File: src/rtl/delay_tester_pkg.sv
// Shared definitions for the delay-tester frame generator: FSM state
// encoding, EtherType constants and frame-size limits.
package delay_tester_pkg;

  typedef enum logic [3:0] {
    S_IDLE,
    S_WAIT_ACK,
    S_MAC_DST,
    S_MAC_SRC,
    S_ETH_TYPE,
    S_SEQ,
    S_TS,
    S_PAYLOAD,
    S_GAP
  } state_t;

  localparam logic [15:0] ETHERTYPE_IPV4 = 16'h0800;
  localparam logic [15:0] ETHERTYPE_ARP  = 16'h0806;
  localparam logic [15:0] ETHERTYPE_TEST = 16'h88B5;

  localparam int MIN_PAYLOAD = 46;
  localparam int MAX_PAYLOAD = 1500;
  localparam int MAX_JUMBO   = 9000;
  localparam int HDR_BYTES   = 14;

endpackage

File: src/rtl/frame_field_mux.sv
// Combinational byte selector: maps (state, byte index) of the byte about
// to be driven onto the wire to its value. Byte 0 of the destination MAC
// is presented in WAIT_ACK, so MAC_DST index 0 carries byte 1.
module frame_field_mux
  import delay_tester_pkg::*;
#(
  parameter logic [47:0] MAC_SRC_ADDR = 48'h004e46324300,
  parameter logic [47:0] MAC_DST_ADDR = 48'h004e46324301,
  parameter logic [15:0] ETH_TYPE     = 16'h88B5,
  parameter int          SEQ_W        = 32,
  parameter int          IDX_W        = 16
) (
  input  state_t             state,
  input  logic [IDX_W-1:0]   idx,
  input  logic [SEQ_W-1:0]   seq,
  input  logic [31:0]        ts,
  output logic [7:0]         tx_byte
);

  localparam int SEQ_B = SEQ_W / 8;

  // Field select; all multi-byte fields go out most-significant byte first.
  always_comb begin
    tx_byte = 8'h00;
    case (state)
      S_WAIT_ACK: tx_byte = MAC_DST_ADDR[47:40];
      S_MAC_DST:  tx_byte = 8'(MAC_DST_ADDR >> (8 * (4 - int'(idx))));
      S_MAC_SRC:  tx_byte = 8'(MAC_SRC_ADDR >> (8 * (5 - int'(idx))));
      S_ETH_TYPE: tx_byte = 8'(ETH_TYPE >> (8 * (1 - int'(idx))));
      S_SEQ:      tx_byte = 8'(seq >> (8 * (SEQ_B - 1 - int'(idx))));
      S_TS:       tx_byte = 8'(ts >> (8 * (3 - int'(idx))));
      S_PAYLOAD:  tx_byte = idx[7:0];
      default:    tx_byte = 8'h00;
    endcase
  end

endmodule

File: src/rtl/frame_sender_burst.sv
// Burst Ethernet test-frame generator driving the MAC byte-stream TX port.
// Frame: dst MAC, src MAC, EtherType, sequence number, pattern payload.
// Optional build macro FRAME_SENDER_TIMESTAMP_EN inserts a 4-byte
// big-endian tx_clk timestamp (captured on the ack cycle) after SEQ.
module frame_sender_burst
  import delay_tester_pkg::*;
#(
  parameter logic [47:0] MAC_SRC_ADDR = 48'h004e46324300,
  parameter logic [47:0] MAC_DST_ADDR = 48'h004e46324301,
  parameter logic [15:0] ETH_TYPE     = 16'h88B5,
  parameter int          LEN_W        = 14,
  parameter int          GAP_W        = 16,
  parameter int          SEQ_W        = 32
) (
  input  logic             tx_clk,
  input  logic             reset_n,
  input  logic             start,
  input  logic             stop,
  input  logic [15:0]      frame_count,
  input  logic [LEN_W-1:0] payload_len,
  input  logic [GAP_W-1:0] ifg_cycles,
  input  logic             jumbo_en,
  output logic             conf_tx_en,
  output logic             conf_tx_jumbo_en,
  output logic             conf_tx_no_gen_crc,
  output logic [7:0]       mac_tx_data,
  output logic             mac_tx_dvld,
  input  logic             mac_tx_ack,
  output logic             busy,
  output logic             frame_done,
  output logic [31:0]      frames_sent
);

  localparam int SEQ_B = SEQ_W / 8;
`ifdef FRAME_SENDER_TIMESTAMP_EN
  localparam int TS_B  = 4;
`else
  localparam int TS_B  = 0;
`endif
  localparam int CNT_W = (LEN_W > GAP_W) ? LEN_W : GAP_W;

  state_t             state, nxt_state;
  logic [CNT_W-1:0]   cnt, nxt_cnt;
  logic [15:0]        fc_q, burst_q;
  logic [GAP_W-1:0]   ifg_q;
  logic [LEN_W-1:0]   pay_last_q;
  logic [SEQ_W-1:0]   seq_q;
  logic [31:0]        ts_q;
  logic [CNT_W-1:0]   gap_last;
  logic               launch, nxt_last, nxt_dvld, burst_end;
  logic [7:0]         nxt_byte;

  // Saturate the requested length into [46, 1500] or [46, 9000].
  function automatic logic [LEN_W-1:0] clamp_len(input logic [LEN_W-1:0] len,
                                                 input logic jumbo);
    logic [LEN_W-1:0] hi;
    hi = jumbo ? LEN_W'(MAX_JUMBO) : LEN_W'(MAX_PAYLOAD);
    if (len < LEN_W'(MIN_PAYLOAD)) return LEN_W'(MIN_PAYLOAD);
    if (len > hi) return hi;
    return len;
  endfunction

  assign conf_tx_no_gen_crc = 1'b0;
  assign launch    = (state == S_IDLE) && start;
  assign gap_last  = (ifg_q == '0) ? '0 : CNT_W'(ifg_q) - CNT_W'(1);
  assign burst_end = stop || ((fc_q != 16'd0) && (burst_q == fc_q));

  // Next-state and byte-counter logic; the counter restarts on every state change.
  always_comb begin
    nxt_state = state;
    nxt_cnt   = cnt + CNT_W'(1);
    case (state)
      S_IDLE: begin
        nxt_cnt = '0;
        if (start) nxt_state = S_WAIT_ACK;
      end
      S_WAIT_ACK: begin
        nxt_cnt = '0;
        if (mac_tx_ack) nxt_state = S_MAC_DST;
      end
      S_MAC_DST:  if (cnt == CNT_W'(4)) begin nxt_state = S_MAC_SRC;  nxt_cnt = '0; end
      S_MAC_SRC:  if (cnt == CNT_W'(5)) begin nxt_state = S_ETH_TYPE; nxt_cnt = '0; end
      S_ETH_TYPE: if (cnt == CNT_W'(1)) begin nxt_state = S_SEQ;      nxt_cnt = '0; end
`ifdef FRAME_SENDER_TIMESTAMP_EN
      S_SEQ:      if (cnt == CNT_W'(SEQ_B - 1)) begin nxt_state = S_TS; nxt_cnt = '0; end
      S_TS:       if (cnt == CNT_W'(3)) begin nxt_state = S_PAYLOAD; nxt_cnt = '0; end
`else
      S_SEQ:      if (cnt == CNT_W'(SEQ_B - 1)) begin nxt_state = S_PAYLOAD; nxt_cnt = '0; end
`endif
      S_PAYLOAD:  if (cnt == CNT_W'(pay_last_q)) begin nxt_state = S_GAP; nxt_cnt = '0; end
      S_GAP: begin
        if (cnt == gap_last) begin
          nxt_cnt   = '0;
          nxt_state = burst_end ? S_IDLE : S_WAIT_ACK;
        end
      end
      default: begin
        nxt_state = S_IDLE;
        nxt_cnt   = '0;
      end
    endcase
  end

  assign nxt_last = (nxt_state == S_PAYLOAD) && (nxt_cnt == CNT_W'(pay_last_q));
  assign nxt_dvld = (nxt_state != S_IDLE) && (nxt_state != S_GAP);

  frame_field_mux #(
    .MAC_SRC_ADDR (MAC_SRC_ADDR),
    .MAC_DST_ADDR (MAC_DST_ADDR),
    .ETH_TYPE     (ETH_TYPE),
    .SEQ_W        (SEQ_W),
    .IDX_W        (CNT_W)
  ) u_mux (
    .state   (nxt_state),
    .idx     (nxt_cnt),
    .seq     (seq_q),
    .ts      (ts_q),
    .tx_byte (nxt_byte)
  );

  // Control state, counters and registered outputs.
  always_ff @(posedge tx_clk or negedge reset_n) begin
    if (!reset_n) begin
      state            <= S_IDLE;
      cnt              <= '0;
      seq_q            <= '0;
      burst_q          <= '0;
      frames_sent      <= '0;
      conf_tx_en       <= 1'b0;
      conf_tx_jumbo_en <= 1'b0;
      mac_tx_data      <= 8'h00;
      mac_tx_dvld      <= 1'b0;
      busy             <= 1'b0;
      frame_done       <= 1'b0;
    end else begin
      state            <= nxt_state;
      cnt              <= nxt_cnt;
      conf_tx_en       <= 1'b1;
      conf_tx_jumbo_en <= jumbo_en;
      mac_tx_data      <= nxt_byte;
      mac_tx_dvld      <= nxt_dvld;
      busy             <= (nxt_state != S_IDLE);
      frame_done       <= nxt_last;
      if (launch) begin
        seq_q   <= '0;
        burst_q <= '0;
      end else if (nxt_last) begin
        seq_q       <= seq_q + SEQ_W'(1);
        burst_q     <= burst_q + 16'd1;
        frames_sent <= frames_sent + 32'd1;
      end
    end
  end

  // Burst configuration snapshot taken when a burst is launched.
  always_ff @(posedge tx_clk) begin
    if (launch) begin
      fc_q       <= frame_count;
      ifg_q      <= ifg_cycles;
      pay_last_q <= clamp_len(payload_len, jumbo_en) - LEN_W'(SEQ_B + TS_B + 1);
    end
  end

`ifdef FRAME_SENDER_TIMESTAMP_EN
  logic [31:0] cyc_cnt;

  // Free-running cycle counter; its value is captured on the ack cycle.
  always_ff @(posedge tx_clk or negedge reset_n) begin
    if (!reset_n) begin
      cyc_cnt <= '0;
      ts_q    <= '0;
    end else begin
      cyc_cnt <= cyc_cnt + 32'd1;
      if ((state == S_WAIT_ACK) && mac_tx_ack) ts_q <= cyc_cnt;
    end
  end
`else
  assign ts_q = '0;
`endif

endmodule

File: config.mk
export PLATFORM = ihp-sg13g2
export DESIGN_NAME = frame_sender_burst
export DESIGN_NICKNAME = d
export VERILOG_FILES = /design/src/rtl/delay_tester_pkg.sv /design/src/rtl/frame_field_mux.sv /design/src/rtl/frame_sender_burst.sv
export SDC_FILE = /design/constraint.sdc
export NUM_CORES = 1
export LEC_CHECK = 0
export BUFFER_PORTS_ARGS = -buffer_cell sg13g2_buf_2
export CAP_MARGIN = 0
export CORE_ASPECT_RATIO = 1.75
export CORE_MARGIN = 24
export CORE_UTILIZATION = 45
export CTS_BUF_LIST = sg13g2_buf_4
export DETAILED_ROUTE_END_ITERATION = 6
export GPL_TIMING_DRIVEN = 0
export PLACE_DENSITY = 0.73
export RECOVER_POWER = 50
export SYNTH_ARGS = -nofsm -noshare
export SYNTH_HDL_FRONTEND = slang
export SYNTH_HIERARCHICAL = 1
export SYNTH_SLANG_ARGS = --single-unit
File: constraint.sdc
create_clock -name tx_clk -period 2.85 [get_ports tx_clk]
set_input_delay 0.1425 -clock tx_clk [delete_from_list [all_inputs] [get_ports tx_clk]]
set_output_delay 0.1425 -clock tx_clk [all_outputs]
set_load 0.005 [all_outputs]
==> Word level (Yosys, flattened, before mapping) <==
Cells that the tools add are included.
{ "word_totals": {"regBits": 159, "latch_bits": 0, "ram_bits": 0, "rom_bits": 0, "in_bits": 52, "output_inout_bits": 46, "word_cells": 99, "mem_count": 0} }
{ "op_classes": {"n_addsub": 10, "mul": 0, "div": 0, "magnitude_cmp": 2, "eq_ne": 22, "n_shift": 5, "muxes": 34, "n_bitwise": 1, "n_reduce_logical": 11} }
{ "ops": {"columns": ["operator", "n"], "rows": [
  ["$mux W16", 9],
  ["$pmux W16 S6", 1],
  ["$mux W14", 6],
  ["$shr A39 B32 Y8 const A", 2],
  ["$add A32 B1 Y32 const B", 2],
  ["$mux W32", 2],
  ["$pmux W8 S6", 1],
  ["$sub A3 B16 Y17 const A", 2],
  ["$add A16 B1 Y16 const B", 2],
  ["$eq A16 B14 Y1", 2],
  ["$eq A16 B16 Y1", 2],
  ["$eq A16 B3 Y1 const B", 2],
  ["$mux W4", 8],
  ["$pmux W4 S8", 1],
  ["$shr A1 B32 Y8 const A", 1],
  ["$shr A16 B32 Y8 const A", 1],
  ["$shr A32 B32 Y8", 1],
  ["$eq A4 B3 Y1 const B", 7],
  ["$sub A1 B16 Y17 const A", 1],
  ["$sub A2 B16 Y17 const A", 1],
  ["$eq A16 B1 Y1 const B", 1],
  ["$eq A16 B2 Y1 const B", 1],
  ["$eq A4 B2 Y1 const B", 4],
  ["$logic_not A16 Y1", 1],
  ["other kinds (16)", 24]
]} }

==> Logic depth before layout (Yosys ltp) <==
{ "depth": {"ltp_word": 10, "mapped_depth": 20, "mapped_depth_nobuf": 15} }

==> By module <==
The synthesis kept the hierarchy.
{ "by_module_without_submodules": {"columns": ["module", "n_inst", "cells_per_inst", "area_each_um2", "seq_area_each_um2"], "rows": [
  ["frame_sender_burst", 1, 1131, 17809.7, 7789.2],
  ["frame_field_mux", 1, 181, 1855.8, 0.0]
]} }

==> Least setup slack after synthesis <==
OpenSTA, ideal clock, no wires.
{ "synth_path": {"path_type": "register -> register", "startpoint": "register ifg_q[3]", "endpoint": "register mac_tx_data[3]", "setup_time_ps": 117, "arrival_time_ps": 2649, "required_time_ps": 2733, "setup_slack_ps": 84, "path_stages_with_launch": 20, "path_buffers": 4, "synth_period_minus_slack_ps": 2766, "path_cell_list": "dfrbpq_1 -> buf_4 -> nor4_2 -> nand3_1 -> mux2_1 -> xor2_1 -> nor3_2 -> and4_1 -> buf_4 -> nand2_1 -> nand2_1 -> and2_1 -> buf_1 -> nor2_1 -> nor4_2 -> nand4_1 -> or3_1 -> buf_4 -> a221oi_1 -> a21o_1"} }
{ "synth_between": {"elab_chain_cells": 8, "elab_cells_between_ends": 24, "cone_classes": "5 x add/sub; 7 x eq/ne; 5 x shift; 6 x mux; 1 x reduce/logical"} }
{ "synth_rtl": {"columns": ["item", "line", "source"], "rows": [
  ["from (decl)", "frame_sender_burst.sv:45", "logic [GAP_W-1:0] ifg_q;"],
  ["from (signal assigned)", "frame_sender_burst.sv:159", "ifg_q <= ifg_cycles;"],
  ["$sub A16 B1 Y16 / $logic_not A16 Y1 (equally long branches)", "frame_sender_burst.sv:65", "assign gap_last = (ifg_q == '0) ? '0 : CNT_W'(ifg_q) - CNT_W'(1);"],
  ["$mux W16 (*)", "frame_sender_burst.sv:65", null],
  ["$eq A16 B16 Y1 (*)", "frame_sender_burst.sv:92", "if (cnt == gap_last) begin"],
  ["$mux W16 (*)", "frame_sender_burst.sv:92", null],
  ["$pmux W16 S6 (*)", "frame_sender_burst.sv:72", "case (state)"],
  ["named net nxt_cnt[7]", "frame_sender_burst.sv:43", "logic [CNT_W-1:0] cnt, nxt_cnt;"],
  ["$sub A3 B16 Y17 (tied with other cells)", "frame_field_mux.sv:28", "S_MAC_SRC: tx_byte = 8'(MAC_SRC_ADDR >> (8 * (5 - int'(idx))));"],
  ["$shr A39 B32 Y8 (tied with other cells)", "frame_field_mux.sv:28", null],
  ["$pmux W8 S6 (*)", "frame_field_mux.sv:25", "case (state)"],
  ["named net nxt_byte[3]", "frame_sender_burst.sv:51", "logic [7:0] nxt_byte;"],
  ["to (signal assigned)", "frame_sender_burst.sv:140", "mac_tx_data <= nxt_byte;"],
  ["to (decl)", "frame_sender_burst.sv:26", "output logic [7:0] mac_tx_data,"]
]} }
The timed path passes the listed nets; every way through them passes the cells marked *.
A chain may end at the register's enable or synchronous reset.

==> Final worst setup path <==
{ "layout_path": {"startpoint": "register ifg_q[13]", "endpoint": "register mac_tx_data[4]"} }
The elaborated chain is that of the path after synthesis.

==> results.sh <==
export IMPL_reg2reg_slack_ps=-40
export IMPL_drive_gt1_share_pct=15.5
export IMPL_fp_dieH_um=325
export IMPL_dp_cells=1549
export IMPL_fillers=2415
export IMPL_tightest_slew_ps=363
export IMPL_instances_no_fill=1689
export IMPL_rr_worst_depth=19
export IMPL_hold_class="in -> reg"
export IMPL_clock_sinks=159
export IMPL_ys_flop_type="dfrbpq_1"
export IMPL_track_usage_pct=9.46
export IMPL_path_class="reg -> reg"
export IMPL_grt_pass1_vias=10200
export IMPL_cts_root_buf="buf_4"
export IMPL_netlist_area_um2=19700
export IMPL_min_to="pay_last_q[6]"
export IMPL_syn_area_per_cell_um2=15.0
export IMPL_regToRegEndpoint="mac_tx_data[4]"
export IMPL_hold_depth=3
export IMPL_area_growth_pct=21.6
export IMPL_synth_top_area_share_pct=39.6
export IMPL_chipWidth_um=206
export IMPL_wl_mm=48.4
export IMPL_clk_pin_slew_ps=50
export IMPL_synth_most_common_cell="dfrbpq_1"
export IMPL_startpoint_type="flip-flop"
export IMPL_drt_iter0_drc=1021
export IMPL_failed_checks="max-fanout violations, negative setup slack"
export IMPL_numPortBuffers=90
export IMPL_fin_nets=1742
export IMPL_grt_start_max_net_pins=17
export IMPL_skew_ps=17.2
export IMPL_overflow=0
export IMPL_r2r_start="ifg_q[13]"
export IMPL_status="complete, but fails checks"
export IMPL_power_mw=4.30
export IMPL_leakagePower_nw=1310
export IMPL_maxCapViolations=0
export IMPL_setup_slack_ps=-38.4
export IMPL_grt_pass1_wl_mm=72.2
export IMPL_max_freq_ghz=0.346
export IMPL_grt_antenna_before_repair=0
export IMPL_finalHoldViolations=0
export IMPL_drv_fanout=1
export IMPL_diodes=0
export IMPL_core_um2=43000
export IMPL_htree_levels=5
export IMPL_dieArea_um2=66900
export IMPL_io_pin_count=98
export IMPL_ant_nets=0
export IMPL_num_rows=72
export IMPL_synth_common_cells="dfrbpq_1 (159), o21ai_1 (113), nand2_1 (95)"
export IMPL_drc_errors=0
export IMPL_relSlewSlack_pct=85.5
export IMPL_rsz0062_at_grt="yes"
export IMPL_hp_start="payload_len[6]"
export IMPL_clockBufferDepth=3
export IMPL_seq_area_frac_synth_pct=39.6
export IMPL_clk_latency_ps=420
export IMPL_post_route_min_period_ps=2890
export IMPL_post_route_util_pct=55.7
export IMPL_yosysWarnings=4
export IMPL_fin_crit_sh_pct=101
export IMPL_taps=0
export IMPL_cts_inserted_buffers=49
export IMPL_first_pass_iters=5
export IMPL_initial_core_util_pct=45.8
export IMPL_synth_largest_area_cell="dfrbpq_1"
export IMPL_gp_congestion=0.499
export IMPL_drv_slew=0
export IMPL_cp_required_ps=3130
export IMPL_whs_ps=55.3
export IMPL_path_max_fanout=8
export IMPL_drt_wirelength_per_cell_um=28.7
export IMPL_vdd_drop_max_uv=2970
export IMPL_synthTopCellsByArea="dfrbpq_1 (40%), o21ai_1 (5.2%), mux2_1 (4.0%)"
export IMPL_synth_seq_cells=159
export IMPL_num_vias=11000
export IMPL_power_density_nw_per_um2=180
export IMPL_ys_types=38
export IMPL_cp_end_kind="flip-flop"
export IMPL_avgViaCountPerCell=6.51
export IMPL_tritoncts="done"
export IMPL_dp_hpwl_mm=37.4
export IMPL_synth_cells=1312
export IMPL_crit_arrival_ps=3170
export IMPL_finalSetupViolCount=4
export IMPL_dp_slack_ps=-911
[metal layers]
metal / GRT usage [%] / share of wire [%] / wire (µm)
Metal2: 26.5 / 55 / 26800
Metal3: 11.5 / 34 / 16300
Metal4: 1.47 / 11 / 5280
Metal5: 0 / 0.025 / 12
[stage by stage]
step           area, µm²  TNS (ps)
2_1_floorplan      20200         0
3_3_place_gp       21000    -19340
3_5_place_dp       21500    -45650
4_1_cts            23300     -4.68
5_1_grt            23900     -1870
6_report           23900     -90.8
[worst max-delay path, stage by stage, from the launching register on]
cell	delay (ps)
dfrbpq_1	250
nor4_2	180
a22oi_1	200
nor2_2	120
a221oi_1	120
a221oi_1	190
and4_1	210
buf_8	100
nand2_2	60
nand2_2	70
and2_2	150
buf_8	90
buf_16	70
nor2_2	50
nor4_2	170
nand4_1	180
or3_1	190
buf_8	90
a221oi_1	90
a21o_1	160
[worst max path at each step]
stage                     slack [ps]              to  startpoint
after CTS                         -5  mac_tx_data[4]    ifg_q[3]
after global routing            -190  mac_tx_data[3]    ifg_q[3]
final                            -40  mac_tx_data[4]   ifg_q[13]
after global placement          -720  mac_tx_data[5]    ifg_q[5]
after detailed placement        -910  mac_tx_data[4]    ifg_q[0]
after floorplan                   80  mac_tx_data[3]    ifg_q[3]
[report_power, final]
part	switching, mW	internal, mW	total, mW
Clock	0.581	0.629	1.21
Sequential	0.000194	2.94	2.94
Combinational	0.0764	0.0670	0.144
Total	0.658	3.64	4.30
[cell type report]
cell class | count | area [µm²] | share of cell area, %
timing repair buffer | 261 | 2710 | 11.3
inverter | 67 | 372 | 1.55
clock inverter | 1 | 5.44 | 0.0228
sequential | 159 | 7810 | 32.7
clock buffer | 49 | 711 | 2.97
tie | 80 | 581 | 2.43
multi-input combinational | 973 | 10700 | 44.7
buffer | 99 | 1040 | 4.33
[cell families (layout without fill, tap and decap cells)]
group,after synthesis,in the layout,synth area share (%)
mux,46,46,4.55
simple gates,560,560,27.2
xor+xnor,104,104,7.68
flops,159,159,39.6
buf+inv,178,477,7.24
other cells,2,80,0.0738
compound gates,263,263,13.6
[layout by cell type, fill, tap and decap left out, types with 12 or more instances in the layout]
| cell type | synthesis | final |
|---|---|---|
| buf_2 | 21 | 79 |
| dlygate4sd3_1 | 0 | 36 |
| and3_1 | 13 | 13 |
| inv_1 | 66 | 66 |
| and2_1 | 41 | 39 |
| nor2_2 | 3 | 12 |
| nor3_2 | 2 | 12 |
| or2_1 | 32 | 32 |
| a221oi_1 | 14 | 14 |
| nor4_1 | 27 | 20 |
| a21o_1 | 50 | 50 |
| buf_1 | 71 | 195 |
| buf_8 | 8 | 26 |
| nand4_1 | 38 | 38 |
| nor2_1 | 81 | 72 |
| nor3_1 | 41 | 31 |
| nand3_1 | 77 | 77 |
| tielo | 1 | 33 |
| tiehi | 1 | 47 |
| a21oi_1 | 66 | 55 |
| nor4_2 | 18 | 25 |
| dfrbpq_2 | 0 | 12 |
| xor2_1 | 52 | 52 |
| nand3b_1 | 20 | 20 |
| nand2b_1 | 31 | 30 |
| nor2b_1 | 18 | 17 |
| o21ai_1 | 113 | 113 |
| xnor2_1 | 52 | 52 |
| mux2_1 | 43 | 43 |
| a22oi_1 | 20 | 20 |
| dfrbpq_1 | 159 | 147 |
| buf_4 | 11 | 71 |
| nand2_1 | 95 | 93 |
[sequential cells by signal (all words and copies together) (netlist names), 4 cells and up]
| register | flops |
|---|---|
| pay_last_q | 14 |
| burst_q | 16 |
| fc_q | 16 |
| mac_tx_data | 8 |
| ifg_q | 16 |
| cnt | 16 |
| seq_q | 32 |
| frames_sent | 32 |
| state | 4 |
[repair_timing]
action	in CTS	in global routing
hold endpoints to repair	34	2
hold buffers	34	2
setup endpoints to repair	89	83
pin swaps	30	36
resized for setup	59	82
setup buffers	33	33
No activity file was read; power rests on OpenSTA's default activity.
